**src/rtl/pipe_rr_arbiter_if.sv**
```systemverilog
// Handshake bundle between NREQ producers, the round-robin arbiter and a downstream enq port.
// master = arbiter side, slave = producer/FIFO side.
interface pipe_rr_arbiter_if #(
    parameter int NREQ  = 4,
    parameter int width = 32
);
    logic [NREQ-1:0]         req_valid;
    logic [NREQ*width-1:0]   req_data;
    logic [NREQ-1:0]         req_last;
    logic [NREQ-1:0]         req_rdy;
    logic                    enq_ena;
    logic [width-1:0]        enq_v;
    logic                    enq_rdy;
    logic [$clog2(NREQ)-1:0] grant_id;

    modport master (
        input  req_valid, req_data, req_last, enq_rdy,
        output req_rdy, enq_ena, enq_v, grant_id
    );

    modport slave (
        output req_valid, req_data, req_last, enq_rdy,
        input  req_rdy, enq_ena, enq_v, grant_id
    );
endinterface

```
**src/rtl/pipe_rr_arbiter.sv**
```systemverilog
// Zero-latency round-robin arbiter sharing one bypass-FIFO enq port among NREQ producers.
// Optional multi-beat burst lock: define ARB_LOCK_EN.
module pipe_rr_arbiter #(
    parameter int NREQ  = 4,
    parameter int width = 32
) (
    input  logic                CLK,
    input  logic                nRST,
    pipe_rr_arbiter_if.master   bus
);
    localparam int IDW = $clog2(NREQ);

    logic [IDW-1:0] ptr_r;
    logic [IDW-1:0] winner_s;
    logic           found_s;
    logic           xfer_s;

`ifdef ARB_LOCK_EN
    typedef enum logic {IDLE = 1'b0, LOCKED = 1'b1} lock_t;
    lock_t          lock_st_r;
    logic [IDW-1:0] owner_r;
`else
    logic           unused_last_s;
    assign unused_last_s = ^bus.req_last;
`endif

    // Returns {hit, index} of the first valid requester scanning from p upward with wrap.
    function automatic logic [IDW:0] rr_pick(input logic [NREQ-1:0] v, input logic [IDW-1:0] p);
        logic           hit;
        logic [IDW-1:0] idx;
        int             i;
        hit = 1'b0;
        idx = '0;
        for (int k = 0; k < NREQ; k++) begin
            i = (int'(p) + k) % NREQ;
            if (!hit && v[i]) begin
                hit = 1'b1;
                idx = IDW'(i);
            end else begin
                hit = hit;
            end
        end
        return {hit, idx};
    endfunction

    function automatic logic [IDW-1:0] next_ptr(input logic [IDW-1:0] p);
        return (p == IDW'(NREQ - 1)) ? '0 : p + {{(IDW-1){1'b0}}, 1'b1};
    endfunction

    // Winner selection: owner only while locked, otherwise round-robin from ptr.
    always_comb begin
        found_s  = 1'b0;
        winner_s = '0;
`ifdef ARB_LOCK_EN
        if (lock_st_r == LOCKED) begin
            found_s  = bus.req_valid[owner_r];
            winner_s = bus.req_valid[owner_r] ? owner_r : '0;
        end else begin
            {found_s, winner_s} = rr_pick(bus.req_valid, ptr_r);
        end
`else
        {found_s, winner_s} = rr_pick(bus.req_valid, ptr_r);
`endif
    end

    // Handshake outputs; everything is forced to zero while reset is held.
    always_comb begin
        xfer_s       = nRST & found_s & bus.enq_rdy;
        bus.enq_ena  = xfer_s;
        bus.req_rdy  = '0;
        bus.enq_v    = '0;
        bus.grant_id = '0;
        if (xfer_s) begin
            bus.req_rdy = {{(NREQ-1){1'b0}}, 1'b1} << winner_s;
        end else begin
            bus.req_rdy = '0;
        end
        if (nRST && found_s) begin
            bus.enq_v    = bus.req_data[int'(winner_s)*width +: width];
            bus.grant_id = winner_s;
        end else begin
            bus.enq_v    = '0;
            bus.grant_id = '0;
        end
    end

    // Priority pointer and burst-lock state advance only on a completed transfer.
    always_ff @(posedge CLK) begin
        if (!nRST) begin
            ptr_r <= '0;
`ifdef ARB_LOCK_EN
            lock_st_r <= IDLE;
            owner_r   <= '0;
`endif
        end else if (xfer_s) begin
`ifdef ARB_LOCK_EN
            if (lock_st_r == LOCKED) begin
                if (bus.req_last[owner_r]) begin
                    lock_st_r <= IDLE;
                    ptr_r     <= next_ptr(owner_r);
                end else begin
                    lock_st_r <= LOCKED;
                end
            end else if (!bus.req_last[winner_s]) begin
                // First beat of a multi-beat packet: hold ptr until the last beat.
                owner_r   <= winner_s;
                lock_st_r <= LOCKED;
            end else begin
                ptr_r <= next_ptr(winner_s);
            end
`else
            ptr_r <= next_ptr(winner_s);
`endif
        end else begin
            ptr_r <= ptr_r;
        end
    end
endmodule

```
**src/flat_wrapper.sv**
```systemverilog
// flat-port wrapper written by rule: the top's interface ports become plain ports
module pipe_rr_arbiter_flat 
#(
    parameter int NREQ  = 4,
    parameter int width = 32
)
  (CLK, nRST, bus_req_valid, bus_req_data, bus_req_last, bus_enq_rdy, bus_req_rdy, bus_enq_ena, bus_enq_v, bus_grant_id);
  pipe_rr_arbiter_if #(.NREQ(NREQ), .width(width)) bus_i ();
  input  logic CLK;
  input  logic nRST;
  input wire logic [$bits(bus_i.req_valid)-1:0] bus_req_valid;
  input wire logic [$bits(bus_i.req_data)-1:0] bus_req_data;
  input wire logic [$bits(bus_i.req_last)-1:0] bus_req_last;
  input wire logic [$bits(bus_i.enq_rdy)-1:0] bus_enq_rdy;
  output wire logic [$bits(bus_i.req_rdy)-1:0] bus_req_rdy;
  output wire logic [$bits(bus_i.enq_ena)-1:0] bus_enq_ena;
  output wire logic [$bits(bus_i.enq_v)-1:0] bus_enq_v;
  output wire logic [$bits(bus_i.grant_id)-1:0] bus_grant_id;
  assign bus_i.req_valid = bus_req_valid;
  assign bus_i.req_data = bus_req_data;
  assign bus_i.req_last = bus_req_last;
  assign bus_i.enq_rdy = bus_enq_rdy;
  assign bus_req_rdy = bus_i.req_rdy;
  assign bus_enq_ena = bus_i.enq_ena;
  assign bus_enq_v = bus_i.enq_v;
  assign bus_grant_id = bus_i.grant_id;
  pipe_rr_arbiter #(.NREQ(NREQ), .width(width)) u_core (.CLK(CLK), .nRST(nRST), .bus(bus_i));
endmodule
```
**config.mk**
```make
export PLATFORM = asap7
export DESIGN_NAME = pipe_rr_arbiter_flat
export DESIGN_NICKNAME = d
export VERILOG_FILES = /design/src/rtl/pipe_rr_arbiter_if.sv /design/src/rtl/pipe_rr_arbiter.sv /design/src/flat_wrapper.sv
export SDC_FILE = /design/constraint.sdc
export NUM_CORES = 1
export LEC_CHECK = 0
export BUFFER_PORTS_ARGS = -buffer_cell BUFx2_ASAP7_75t_R
export CORE_UTILIZATION = 40
export CORNER = BC
export DETAILED_ROUTE_END_ITERATION = 10
export GPL_TIMING_DRIVEN = 0
export PLACE_DENSITY = 0.9
export SYNTH_ARGS = -nofsm -noshare
export SYNTH_HDL_FRONTEND = slang
export SYNTH_SLANG_ARGS = --single-unit
```
**constraint.sdc**
```tcl
# times in ps, capacitances in fF
create_clock -name CLK -period 260 [get_ports CLK]
set_clock_uncertainty 5 [all_clocks]
set_input_delay 52 -clock CLK [delete_from_list [all_inputs] [get_ports CLK]]
set_output_delay 52 -clock CLK [all_outputs]
set_load 1 [all_outputs]
```
==> metrics.md, run 1 <==
| Metric | Value |
|---|---|
| Antenna viol nets, final | 0 |
| Final setup fails | 32 |
| R2R depth | 8 |
| HPWL after DPL | between 800 and 900 µm |
| Total number of vias | between 3000 and 4000 |
| Port Buffer Count | around 170 |
| Die ar. | 96.9 µm² |
| Fin crit period | about 280 ps |
| Pleak | 0.0264 µW |
| Largest registers | u_core.ptr_r (2) |
| Overflow after GRT | 0 |
| Net Sw Power | between 150 and 200 µW |
| Total GRT Usage | 0.121 |
| Clock network power share | 0.054 |
| H-Tree Depth | 1 |
| First-pass GRT wire length | between 1500 and 2000 µm |
| RePlAce Congestion | 0.566 |
| Comb pwr share | 0.907 |
| CTS Buf Count | 3 |
| CP required | 203 ps |
| DP Cell Count | 460 |
| FILL cells | ~350 |
| Core area | approximately 59 µm² |
| Max reg flops | 2 |
| Maximum Capacitance Violations | 0 |
| Largest net degree at the start of global routing | 11 |
| Final worst path period share | 1.07 |
| Most frequent cells in the layout | 160 x BUFx2, 68 x OA211x2, 67 x AO21x1 |
| Register share of total power | 0.039 |
| Clk pin slew, worst setup/hold paths | between 5 and 6 ps |
| Post-synth net total | 370 |
| CTS tree | built |
| Clock latency on the worst-skew pair | about 25 ps |
| Max Used Layer | M5 |
| Total clock sinks | 2 |
| Register bit count reported by yosys | 2 |
| Final net count | between 500 and 600 |
| P per Cell Area | about 10000 nW/µm² |
| Initial DRC Count | 76 |
| RSZ-0062 raised after global routing | yes |
| Failing checks | negative setup slack |
| Worst Tran Pin Value | 33.6 ps |
| Crit Path Max Fanout | 10 |
| CP Capture Type | primary output |
| DRC viols | 0 |
| Status | finished, violations left |
| DR WL/cell | ~2.1 µm |
| CTS max path bufs | 2 |
| Hold slack | ~52 ps |
| Yosys cell types | 18 |
| Most common cell after layout, fill and taps aside | BUFx2 |
| VDD IR-drop max | between 2000 and 2500 µV |
| CP Data Arrival Time | 221 ps |
| Clk Tree Root Cell | BUFx2 |
| Main synth FF type | DFFHQNx1 |
| Io pins | 178 |
| Hold path depth | 2 |
| Final setup margin | -17.5 ps |
| Final TNS setup | -507 ps |
| Fraction of layout cells with a size suffix above 1 | 0.786 |
| Yosys warnings | 1 |
| Post-Syn Area | between 20 and 25 µm² |
| Int Power | between 200 and 300 µW |
| Synth-to-layout area growth | 64.4% |
| Wire length on M4 | 127 µm |
| Row cnt | 28 |
| Chip width | 9.84 µm |
| Slew Limit Fails | 0 |
| Die Span Y | between 9 and 10 µm |
| M3 WL | 434 µm |
| Inserted Diodes | 0 |
| HP Class | in2reg |
| Initial Utilization | 0.419 |
| Final Hold Fails | 0 |
| Synth async-reset ratio | 0 |
| Switching share of total power | 0.374 |
| Top reg by flops | u_core.ptr_r |
| M2 WL | 339 µm |
| Non-filler cells, final | 467 |
| Vias per Instance | between 7 and 8 |
| Worst slew margin | 0.895 |
| DRT Wirelength | 1000 µm |
| Post-Synthesis Cells | about 230 |
| WS Path Type | reg2out |
| 1st-pass router iterations | 4 |
| CP Launch Type | flop |
| Seq/Total Area, Yosys | 0.0237 |
| Vias in the first global route | 3265 |
| Synth Area per Inst | 0.107 µm² |
| Power, Total | 405 µW |
| Max Fclk | roughly 3.6 GHz |
worst paths after layout:
kind,startpoint,to,slack (ps)
worst min register to register,u_core.ptr_r[1]$_SDFFE_PN0P_,u_core.ptr_r[1]$_SDFFE_PN0P_,55
worst max-delay path,u_core.ptr_r[1]$_SDFFE_PN0P_,bus_enq_v[15],-18
worst max register to register,u_core.ptr_r[0]$_SDFFE_PN0P_,u_core.ptr_r[0]$_SDFFE_PN0P_,55
worst min-delay path,nRST,u_core.ptr_r[0]$_SDFFE_PN0P_,52
through the flow:
| stage | cell area, µm² | worst slack (ps) | utilization |
|---|---|---|---|
| after floorplan | 24.6 | 25.6 | - |
| after global placement | 38.9 | -11.4 | 0.661 |
| after detailed placement | 38.9 | -14.9 | 0.661 |
| after CTS | 40.1 | -18.0 | 0.682 |
| after global routing | 40.5 | -22.7 | 0.688 |
| final | 40.5 | -17.5 | 0.688 |
kinds of logic (layout without fill, tap and decap cells):
logic type | count (synthesis) | after routing | share of synthesized area
DFF | 2 | 2 | 0.0237
buffers and inverters | 42 | 222 | 0.148
AOI/OAI and AO/OA | 171 | 171 | 0.768
xor gates and xnor gates | 1 | 1 | 0.00652
and+or+nand+nor | 15 | 15 | 0.0539
Yosys cell counts, types with 2 or more instances:
library cell,number,area [µm²]
OA211x2,68,7.93
AO21x1,67,5.86
AO22x2,32,4.67
BUFx2,19,1.39
BUFx6f,7,1.02
INVx1,7,0.306
AND3x1,5,0.437
BUFx4f,5,0.583
AND2x2,4,0.350
BUFx3,4,0.350
NAND2x1,3,0.262
DFFHQNx1,2,0.583
OA21x2,2,0.204
OAI21x1,2,0.233
power groups by stage:
| stage | clock, µW | combinational (µW) | sequential, µW |
|---|---|---|---|
| 2_1_floorplan | 0 | 237 | 15.5 |
| 3_3_place_gp | 0 | 336 | 15.7 |
| 3_5_place_dp | 0 | 340 | 15.8 |
| 4_1_cts | 22.2 | 361 | 15.6 |
| 5_1_grt | 22.9 | 380 | 15.7 |
| 6_report | 22.0 | 367 | 15.7 |
layer usage:
| metal | vias up | GRT usage |
|---|---|---|
| M2 | 1679 | 0.261 |
| M5 | 0 | 0.0676 |
| M4 | 98 | 0.0370 |
| M3 | 321 | 0.226 |
| M6 | 0 | 0 |
| M1 | 1290 | - |
| M7 | - | 0 |
worst max-delay path, stage by stage (launching register included):
cell	delay, ps
DFFHQNx1	43
INVx1	10
OA211x2	33
BUFx6f	18
BUFx6f	16
OA211x2	22
AO21x1	18
AO22x2	19
BUFx3	12
layout make-up:
cell class	count	area, µm²	area share
Multi-Input combinational cell	187	20.4	0.504
Timing Repair Buffer	177	13.5	0.333
Buffer	35	3.85	0.0951
Tap cell	56	1.63	0.0404
Sequential cell	2	0.583	0.0144
Inverter	7	0.306	0.00757
Clock buffer	3	0.219	0.00541
repair_timing:
item / 4_1_cts / 5_1_grt
hold buffers: 0 / 0
resized for setup: 40 / 6
setup buffers: 2 / 2
pin swaps: 1 / 3
gates cloned: 0 / 0
setup endpoints to repair: 36 / 38
Note: power is estimated with default switching activity, not from simulation.
==> inputs of run 2 (changes only) <==
--- a/config.mk
+++ b/config.mk
@@ -5,12 +5,14 @@
 export SDC_FILE = /design/constraint.sdc
 export NUM_CORES = 1
 export LEC_CHECK = 0
+export ABC_AREA = 1
 export BUFFER_PORTS_ARGS = -buffer_cell BUFx2_ASAP7_75t_R
-export CORE_UTILIZATION = 40
+export CORE_UTILIZATION = 49
 export CORNER = BC
 export DETAILED_ROUTE_END_ITERATION = 10
 export GPL_TIMING_DRIVEN = 0
-export PLACE_DENSITY = 0.9
+export PLACE_DENSITY = 0.84
+export SLEW_MARGIN = 40
 export SYNTH_ARGS = -nofsm -noshare
 export SYNTH_HDL_FRONTEND = slang
 export SYNTH_SLANG_ARGS = --single-unit
==> run 2 against run 1 <==
Net effect:
- the flow still finishes with violations (negative setup slack)
- synthesized cell count increased by 110%
- sequential share of layout area decreased by 0.58 points
- non-clock buffer count increased by 51
- power increased to 5.1 times the previous value
- critical path depth increased by 6
- combinational power increased to 5.5 times the previous value
- utilization increased by 9.7 points
- fmax decreased by 17%
- first-iteration DRC count decreased by 21%
- die area increased by 37%
- wire length increased by 39%
- synthesized area increased by 81%
- largest power group unchanged
==> metrics.md, run 2 <==
| Metric | Value |
|---|---|
| Status | finished, violations left (unchanged) |
| Failing checks | negative setup slack (unchanged) |
| DRT Wirelength | 1390 µm (was 1000 µm) |
| Reg2reg end | u_core.ptr_r[1]$_SDFFE_PN0P_ (was u_core.ptr_r[0]$_SDFFE_PN0P_) |
| Final setup fails | 39 (was 32) |
| Top reg by flops | u_core.ptr_r (unchanged) |
| Fin crit period | 336 ps (was 278 ps) |
| Synth async-reset ratio | 0 (unchanged) |
| Total number of vias | 4800 (was 3388) |
| Wire length on M4 | 123 µm (was 127 µm) |
| Crit path from | u_core.ptr_r[0]$_SDFFE_PN0P_ (was u_core.ptr_r[1]$_SDFFE_PN0P_) |
| Worst slew margin | 0.844 (was 0.895) |
| Vias per Instance | 6.24 (was 7.25) |
| Inserted Diodes | 0 (unchanged) |
| Area leader, netlist | AOI21x1 (was OA211x2) |
| Row cnt | 34 (was 28) |
| R2r setup slk | 9 ps (was 55 ps) |
| Post-Synthesis Cells | 475 (was 231) |
| CTS tree | built (unchanged) |
| Initial Utilization | 0.513 (was 0.419) |
| Power, Total | 2050 µW (was 405 µW) |
| Max reg flops | 2 (unchanged) |
| Final net count | 842 (was 552) |
| Crit path largest cell delay | 38 ps (was 43 ps) |
| Die ar. | 133 µm² (was 96.9 µm²) |
| First-pass GRT wire length | 2130 µm (was 1540 µm) |
| Net Sw Power | 1080 µW (was 151 µW) |
| CTS max path bufs | 2 (unchanged) |
| RSZ-0062 raised after global routing | yes (unchanged) |
| DRC viols | 0 (unchanged) |
| Overflow after GRT | 0 (unchanged) |
| CTS Buf Count | 3 (unchanged) |
| Comb pwr share | 0.979 (was 0.907) |
| CP Launch Type | flop (unchanged) |
| Fraction of layout cells with a size suffix above 1 | 0.417 (was 0.786) |
| Synth top area share | 0.427 (was 0.322) |
| VDD IR-drop max | 10300 µV (was 2170 µV) |
| Largest registers | u_core.ptr_r (2) (unchanged) |
| H-Tree Depth | 1 (unchanged) |
| Clock latency on the worst-skew pair | 24 ps (was 25 ps) |
| HPWL after DPL | 1060 µm (was 805 µm) |
| Most frequent cells in the layout | 163 x AOI21x1, 159 x BUFx2, 135 x INVx1 (was 160 x BUFx2, 68 x OA211x2, 67 x AO21x1) |
| Register share of total power | 0.011 (was 0.039) |
| Hold slack | 39.9 ps (was 52.1 ps) |
| Int Power | 972 µW (was 254 µW) |
| CP Capture Type | primary output (unchanged) |
| Synth-to-layout area growth | 53.1% (was 64.4%) |
| Initial DRC Count | 60 (was 76) |
| Post-layout util | 0.785 (was 0.688) |
| Synth top area cells | AOI21x1 43%, OAI21x1 19%, INVx1 14%, NAND2x1 4.5%, NOR2x1 2.9% (was OA211x2 32%, AO21x1 24%, AO22x2 19%, BUFx2 5.6%, BUFx6f 4.1%) |
| Max stage delay cell, worst path | DFFHQNx1 (unchanged) |
| Core area | 86.8 µm² (was 58.8 µm²) |
| Chip width | 11.5 µm (was 9.84 µm) |
| Total clock sinks | 2 (unchanged) |
| Clock network power share | 0.011 (was 0.054) |
| Max Used Layer | M5 (unchanged) |
| Maximum Capacitance Violations | 0 (unchanged) |
| Pre-CTS setup slack | -62.4 ps (was -14.9 ps) |
| Most common cell after layout, fill and taps aside | AOI21x1 (was BUFx2) |
| Count leader, synth | AOI21x1 (was OA211x2) |
| Post-synth net total | 614 (was 370) |
| Vias in the first global route | 4734 (was 3265) |
| Register bit count reported by yosys | 2 (unchanged) |
| Yosys warnings | 1 (unchanged) |
| CP required | 203 ps (about the same) |
| CP Data Arrival Time | 279 ps (was 221 ps) |
| M3 WL | 699 µm (was 434 µm) |
| Cell chain of the critical path | BUFx6f > XOR2x2 > BUFx3 > NAND2x1 > NAND2x1 > NOR2x2 > NAND2x2 > BUFx6f > NAND3x2 > BUFx3 > BUFx6f > OAI21x1 > AOI21x1 > BUFx2 (was INVx1 > OA211x2 > BUFx6f > BUFx6f > OA211x2 > AO21x1 > AO22x2 > BUFx3) |
| Final worst path period share | 1.29 (was 1.07) |
| Most frequent cells after synthesis | 163 x AOI21x1, 138 x INVx1, 73 x OAI21x1 (was 68 x OA211x2, 67 x AO21x1, 32 x AO22x2) |
| Seq/Total Area, Yosys | 0.0131 (was 0.0237) |
| RePlAce Congestion | 0.559 (was 0.566) |
| 1st-pass router iterations | 3 (was 4) |
| R2R depth | 13 (was 8) |
| Yosys cell types | 23 (was 18) |
| P per Cell Area | 30100 nW/µm² (was 10000 nW/µm²) |
| Pleak | 0.0437 µW (was 0.0264 µW) |
| Io pins | 178 (unchanged) |
| Final Hold Fails | 0 (unchanged) |
| M2 WL | 450 µm (was 339 µm) |
| HP Class | in2reg (unchanged) |
| DR WL/cell | 1.81 µm (was 2.14 µm) |
| Worst Tran Pin Value | 49.8 ps (was 33.6 ps) |
| WS Path Type | reg2out (unchanged) |
| Crit Path Max Fanout | 6 (was 10) |
| Port Buffer Count | 173 (unchanged) |
| Max Fclk | 2.98 GHz (was 3.60 GHz) |
| Post-Syn Area | 44.5 µm² (was 24.6 µm²) |
| Total GRT Usage | 0.119 (was 0.121) |
| Antenna viol nets, final | 0 (unchanged) |
| Cell mode on critical path | BUFx6f |
| Main synth FF type | DFFHQNx1 (unchanged) |
| Largest net degree at the start of global routing | 11 (unchanged) |
| RR Startpoint | u_core.ptr_r[0]$_SDFFE_PN0P_ (unchanged) |
| Slew Limit Fails | 0 (unchanged) |
| Worst setup endpoint | bus_enq_v[28] (was bus_enq_v[15]) |
| Die Span Y | 11.5 µm (was 9.84 µm) |
| Switching share of total power | 0.526 (was 0.374) |
| Clk pin slew, worst setup/hold paths | 5 ps (was 6 ps) |
| Synth Area per Inst | 0.0937 µm² (was 0.107 µm²) |
| Final setup margin | -76.0 ps (was -17.5 ps) |
| Clk Tree Root Cell | BUFx2 (unchanged) |
## run 2: metrics by stage
step	TNS, ps	area, µm²	instances
floorplan	-778	45.0	475
global placement	-2064	59.6	716
detailed placement	-2158	59.6	716
CTS	-2481	64.4	747
global route	-3014	68.1	769
finish	-2711	68.1	769
## run 2: critical path: cells and delay by family, from the launching register on
| family | cells | cell delay (ps) |
|---|---|---|
| compound gates | 2 | 15 |
| xor+xnor | 1 | 31 |
| simple gates | 5 | 63 |
| buf+inv | 6 | 99 |
| flops | 1 | 38 |
## run 2: logic make-up after synthesis
kind of cell	share of synthesized area
AOI/OAI and AO/OA	0.623
buffers and inverters	0.239
and+or+nand+nor	0.122
DFF	0.0131
xor gates and xnor gates	0.00361
## run 2: what timing repair did
item                       CTS  global route
setup endpoints to repair   39            39
setup buffers               23            20
hold buffers                 0             0
hold endpoints to repair     0             0
cloned                       5             3
pin swaps                   10            30
resized for setup           49            48
## run 2: power by group through the flow
stage	Sequential (µW)	Combinational (µW)	Clock (µW)
after floorplan	21.7	1350	0
after global routing	22.3	2070	22.6
after detailed placement	22.2	1620	0
final	22.1	2010	21.7
after CTS	21.9	1840	21.7
after global placement	22.0	1590	0
## run 2: worst min-delay path by stage
stage,start,endpoint,cells past startpoint
final,nRST,u_core.ptr_r[0]$_SDFFE_PN0P_,3
after global routing,nRST,u_core.ptr_r[0]$_SDFFE_PN0P_,3
after CTS,nRST,u_core.ptr_r[0]$_SDFFE_PN0P_,3
after detailed placement,u_core.ptr_r[1]$_SDFFE_PN0P_,u_core.ptr_r[1]$_SDFFE_PN0P_,2
after global placement,u_core.ptr_r[1]$_SDFFE_PN0P_,u_core.ptr_r[1]$_SDFFE_PN0P_,2
after floorplan,u_core.ptr_r[1]$_SDFFE_PN0P_,u_core.ptr_r[1]$_SDFFE_PN0P_,2
## run 2: final cells by class
class                   count  area [µm²]
multi-input cells         292        33.8
fillers                   425        18.7
repair buffers            223        18.3
plain buffers              40        6.91
inverters                 141        6.30
well taps                  68        1.98
flip-flops and latches      2       0.583
clock buffers               3       0.219
## run 2: routing by layer
metal / track usage / vias up
M1: - / 1938
M2: 0.250 / 2407
M3: 0.243 / 332
M4: 0.0275 / 123
M5: 0.0553 / 0
M6: 0 / 0
M7: 0 / -
==> inputs of run 3 (changes only) <==
--- a/config.mk
+++ b/config.mk
@@ -11,7 +11,7 @@
 export CORNER = BC
 export DETAILED_ROUTE_END_ITERATION = 10
 export GPL_TIMING_DRIVEN = 0
-export PLACE_DENSITY = 0.84
+export PLACE_DENSITY_LB_ADDON = 0.2
 export SLEW_MARGIN = 40
 export SYNTH_ARGS = -nofsm -noshare
 export SYNTH_HDL_FRONTEND = slang
==> run 3 against run 2 <==
Net effect:
- the run still ends with negative setup slack unresolved
- final area about the same
- power increased by 6.1%
- die area unchanged
- clock-buffer cell count unchanged
- final cell count decreased by 1.0%
- sequential power about the same
- utilization increased by 0.050 points
- worst setup slack improved by 8.3 ps
==> metrics.md, run 3 (same netlist as run 2, synthesis figures left out) <==
| Metric | Value |
|---|---|
| HP Class | in2reg (unchanged) |
| M2 WL | 452 µm (was 450 µm) |
| CP required | 203 ps (about the same) |
| Vias per Instance | 6.17 (was 6.24) |
| Crit path largest cell delay | 37 ps (was 38 ps) |
| Status | finished, violations left (unchanged) |
| Worst Tran Pin Value | 49.9 ps (was 49.8 ps) |
| Io pins | 178 (unchanged) |
| Reg2reg end | u_core.ptr_r[1]$_SDFFE_PN0P_ (unchanged) |
| Crit path from | u_core.ptr_r[0]$_SDFFE_PN0P_ (unchanged) |
| Max Fclk | 3.05 GHz (was 2.98 GHz) |
| Final setup margin | -67.7 ps (was -76.0 ps) |
| Largest net degree at the start of global routing | 11 (unchanged) |
| Total GRT Usage | 0.117 (was 0.119) |
| Maximum Capacitance Violations | 0 (unchanged) |
| HPWL after DPL | 1000 µm (was 1060 µm) |
| CP Data Arrival Time | 271 ps (was 279 ps) |
| Most frequent cells in the layout | 163 x AOI21x1, 146 x BUFx2, 135 x INVx1 (was 163 x AOI21x1, 159 x BUFx2, 135 x INVx1) |
| RePlAce Congestion | 0.555 (was 0.559) |
| Die ar. | 133 µm² (unchanged) |
| Die Span Y | 11.5 µm (unchanged) |
| Overflow after GRT | 0 (unchanged) |
| Slew Limit Fails | 0 (unchanged) |
| FILL cells | 490 (was 425) |
| Inserted Diodes | 0 (unchanged) |
| Fraction of layout cells with a size suffix above 1 | 0.413 (was 0.417) |
| Fin crit period | 328 ps (was 336 ps) |
| Top reg by flops | u_core.ptr_r (unchanged) |
| WS Path Type | reg2out (unchanged) |
| DP Cell Count | 716 (unchanged) |
| CP Launch Type | flop (unchanged) |
| Largest registers | u_core.ptr_r (2) (unchanged) |
| Worst setup endpoint | bus_enq_v[17] (was bus_enq_v[28]) |
| Critical path depth | 14 (unchanged) |
| DRC viols | 0 (unchanged) |
| Worst slew margin | 0.844 (about the same) |
| Non-filler cells, final | 761 (was 769) |
| Cell chain of the critical path | BUFx6f > XOR2x2 > OAI21x1 > NAND2x2 > NOR2x2 > BUFx6f > NAND2x2 > INVx2 > NOR2x2 > BUFx6f > BUFx12f > OAI21x1 > AOI21x1 > BUFx3 (was BUFx6f > XOR2x2 > BUFx3 > NAND2x1 > NAND2x1 > NOR2x2 > NAND2x2 > BUFx6f > NAND3x2 > BUFx3 > BUFx6f > OAI21x1 > AOI21x1 > BUFx2) |
| Max stage delay cell, worst path | DFFHQNx1 (unchanged) |
| Hold buffer count at CTS | 0 (unchanged) |
| Final worst path period share | 1.26 (was 1.29) |
| Clk Tree Root Cell | BUFx2 (unchanged) |
| CP Capture Type | primary output (unchanged) |
| Failing checks | negative setup slack (unchanged) |
| Final net count | 834 (was 842) |
| Total clock sinks | 2 (unchanged) |
| R2R depth | 15 (was 13) |
| CTS tree | built (unchanged) |
| 1st-pass router iterations | 4 (was 3) |
| R2r setup slk | 11 ps (was 9 ps) |
| P per Cell Area | 31900 nW/µm² (was 30100 nW/µm²) |
| Core area | 86.8 µm² (unchanged) |
| Clk pin slew, worst setup/hold paths | 5 ps (about the same) |
| First-pass GRT wire length | 2090 µm (was 2130 µm) |
| DRT Wirelength | 1310 µm (was 1390 µm) |
| Max reg flops | 2 (unchanged) |
| RR Startpoint | u_core.ptr_r[0]$_SDFFE_PN0P_ (unchanged) |
| Most common cell after layout, fill and taps aside | AOI21x1 (unchanged) |
| Pleak | 0.0427 µW (was 0.0437 µW) |
| RSZ-0062 raised after global routing | yes (unchanged) |
| Antenna viol nets, final | 0 (unchanged) |
| Worst Path Buf+Inv | 6 (unchanged) |
| CTS Buf Count | 3 (unchanged) |
| Chip width | 11.5 µm (unchanged) |
| Crit Path Max Fanout | 6 (unchanged) |
| Clock latency on the worst-skew pair | 24 ps (about the same) |
| Vias in the first global route | 4704 (was 4734) |
| Final Hold Fails | 0 (unchanged) |
| VDD IR-drop max | 12900 µV (was 10300 µV) |
| Final TNS setup | -2456 ps (was -2711 ps) |
| DR WL/cell | 1.72 µm (was 1.81 µm) |
| CTS max path bufs | 2 (unchanged) |
| Synth-to-layout area growth | 53.2% (was 53.1%) |
| Wire length on M4 | 141 µm (was 123 µm) |
| M3 WL | 612 µm (was 699 µm) |
| Initial Utilization | 0.513 (unchanged) |
| Final setup fails | 39 (unchanged) |
| Port Buffer Count | 173 (unchanged) |
| Initial DRC Count | 23 (was 60) |
| Cell mode on critical path | BUFx6f (unchanged) |
| CP delay by family, top | buffers and inverters (unchanged) |
| Row cnt | 34 (unchanged) |
| H-Tree Depth | 1 (unchanged) |
| Total number of vias | 4697 (was 4800) |
run 3: changes by cell type in the layout (fill, tap and decap cells not counted), sizes merged:
cell / change
BUF: -8
run 3: stage by stage:
step	hold slack [ps]	util	worst slack [ps]	cell area, µm²	power, µW
floorplan	45.7	-	-22.9	45.0	1370
global route	40.0	0.785	-75.6	68.1	2250
finish	39.2	0.785	-67.7	68.1	2170
global placement	47.6	0.687	-57.8	59.6	1620
detailed placement	48.1	0.687	-61.5	59.6	1640
CTS	39.2	0.769	-68.2	66.7	2100
run 3: cell type report:
cell class,count,area [µm²],area share
buffer,40,6.69,0.0982
tap,68,1.98,0.0291
sequential,2,0.583,0.00856
clock buffer,3,0.219,0.00321
inverter,141,6.28,0.0922
timing repair buffer,215,18.5,0.272
multi-input combinational,292,33.9,0.497
run 3: timing repair:
action | 4_1_cts | 5_1_grt
setup buffers | 29 | 8
gates cloned | 6 | 0
resized for setup | 94 | 23
pin swaps | 38 | 17
hold endpoints to repair | 0 | 0
setup endpoints to repair | 39 | 39
run 3: power breakdown:
part / internal, µW / switching [µW] / total [µW]
combinational: 1050 / 1080 / 2130
sequential: 18.3 / 3.61 / 21.9
clock: 15.0 / 6.42 / 21.5
run 3: per-layer routing:
metal  vias up  track usage  part of all wire
M3         302        0.233              0.47
M6           0            0                 0
M2        2364        0.248              0.35
M5           2       0.0510             0.078
M1        1922            -                 -
M7           -            0                 0
M4         107       0.0377              0.11
run 3: worst min-delay path by stage:
stage                                 start                            to  slack, ps  depth (start not counted)
6_report                               nRST  u_core.ptr_r[0]$_SDFFE_PN0P_         39                          3
3_3_place_gp   u_core.ptr_r[1]$_SDFFE_PN0P_  u_core.ptr_r[1]$_SDFFE_PN0P_         48                          2
4_1_cts                                nRST  u_core.ptr_r[0]$_SDFFE_PN0P_         39                          3
3_5_place_dp   u_core.ptr_r[1]$_SDFFE_PN0P_  u_core.ptr_r[1]$_SDFFE_PN0P_         48                          2
2_1_floorplan  u_core.ptr_r[1]$_SDFFE_PN0P_  u_core.ptr_r[1]$_SDFFE_PN0P_         46                          2
5_1_grt                                nRST  u_core.ptr_r[0]$_SDFFE_PN0P_         40                          3
run 3: worst min-delay path, cell delays in order:
cell	delay, ps
BUFx2	10
INVx1	9
AOI21x1	7
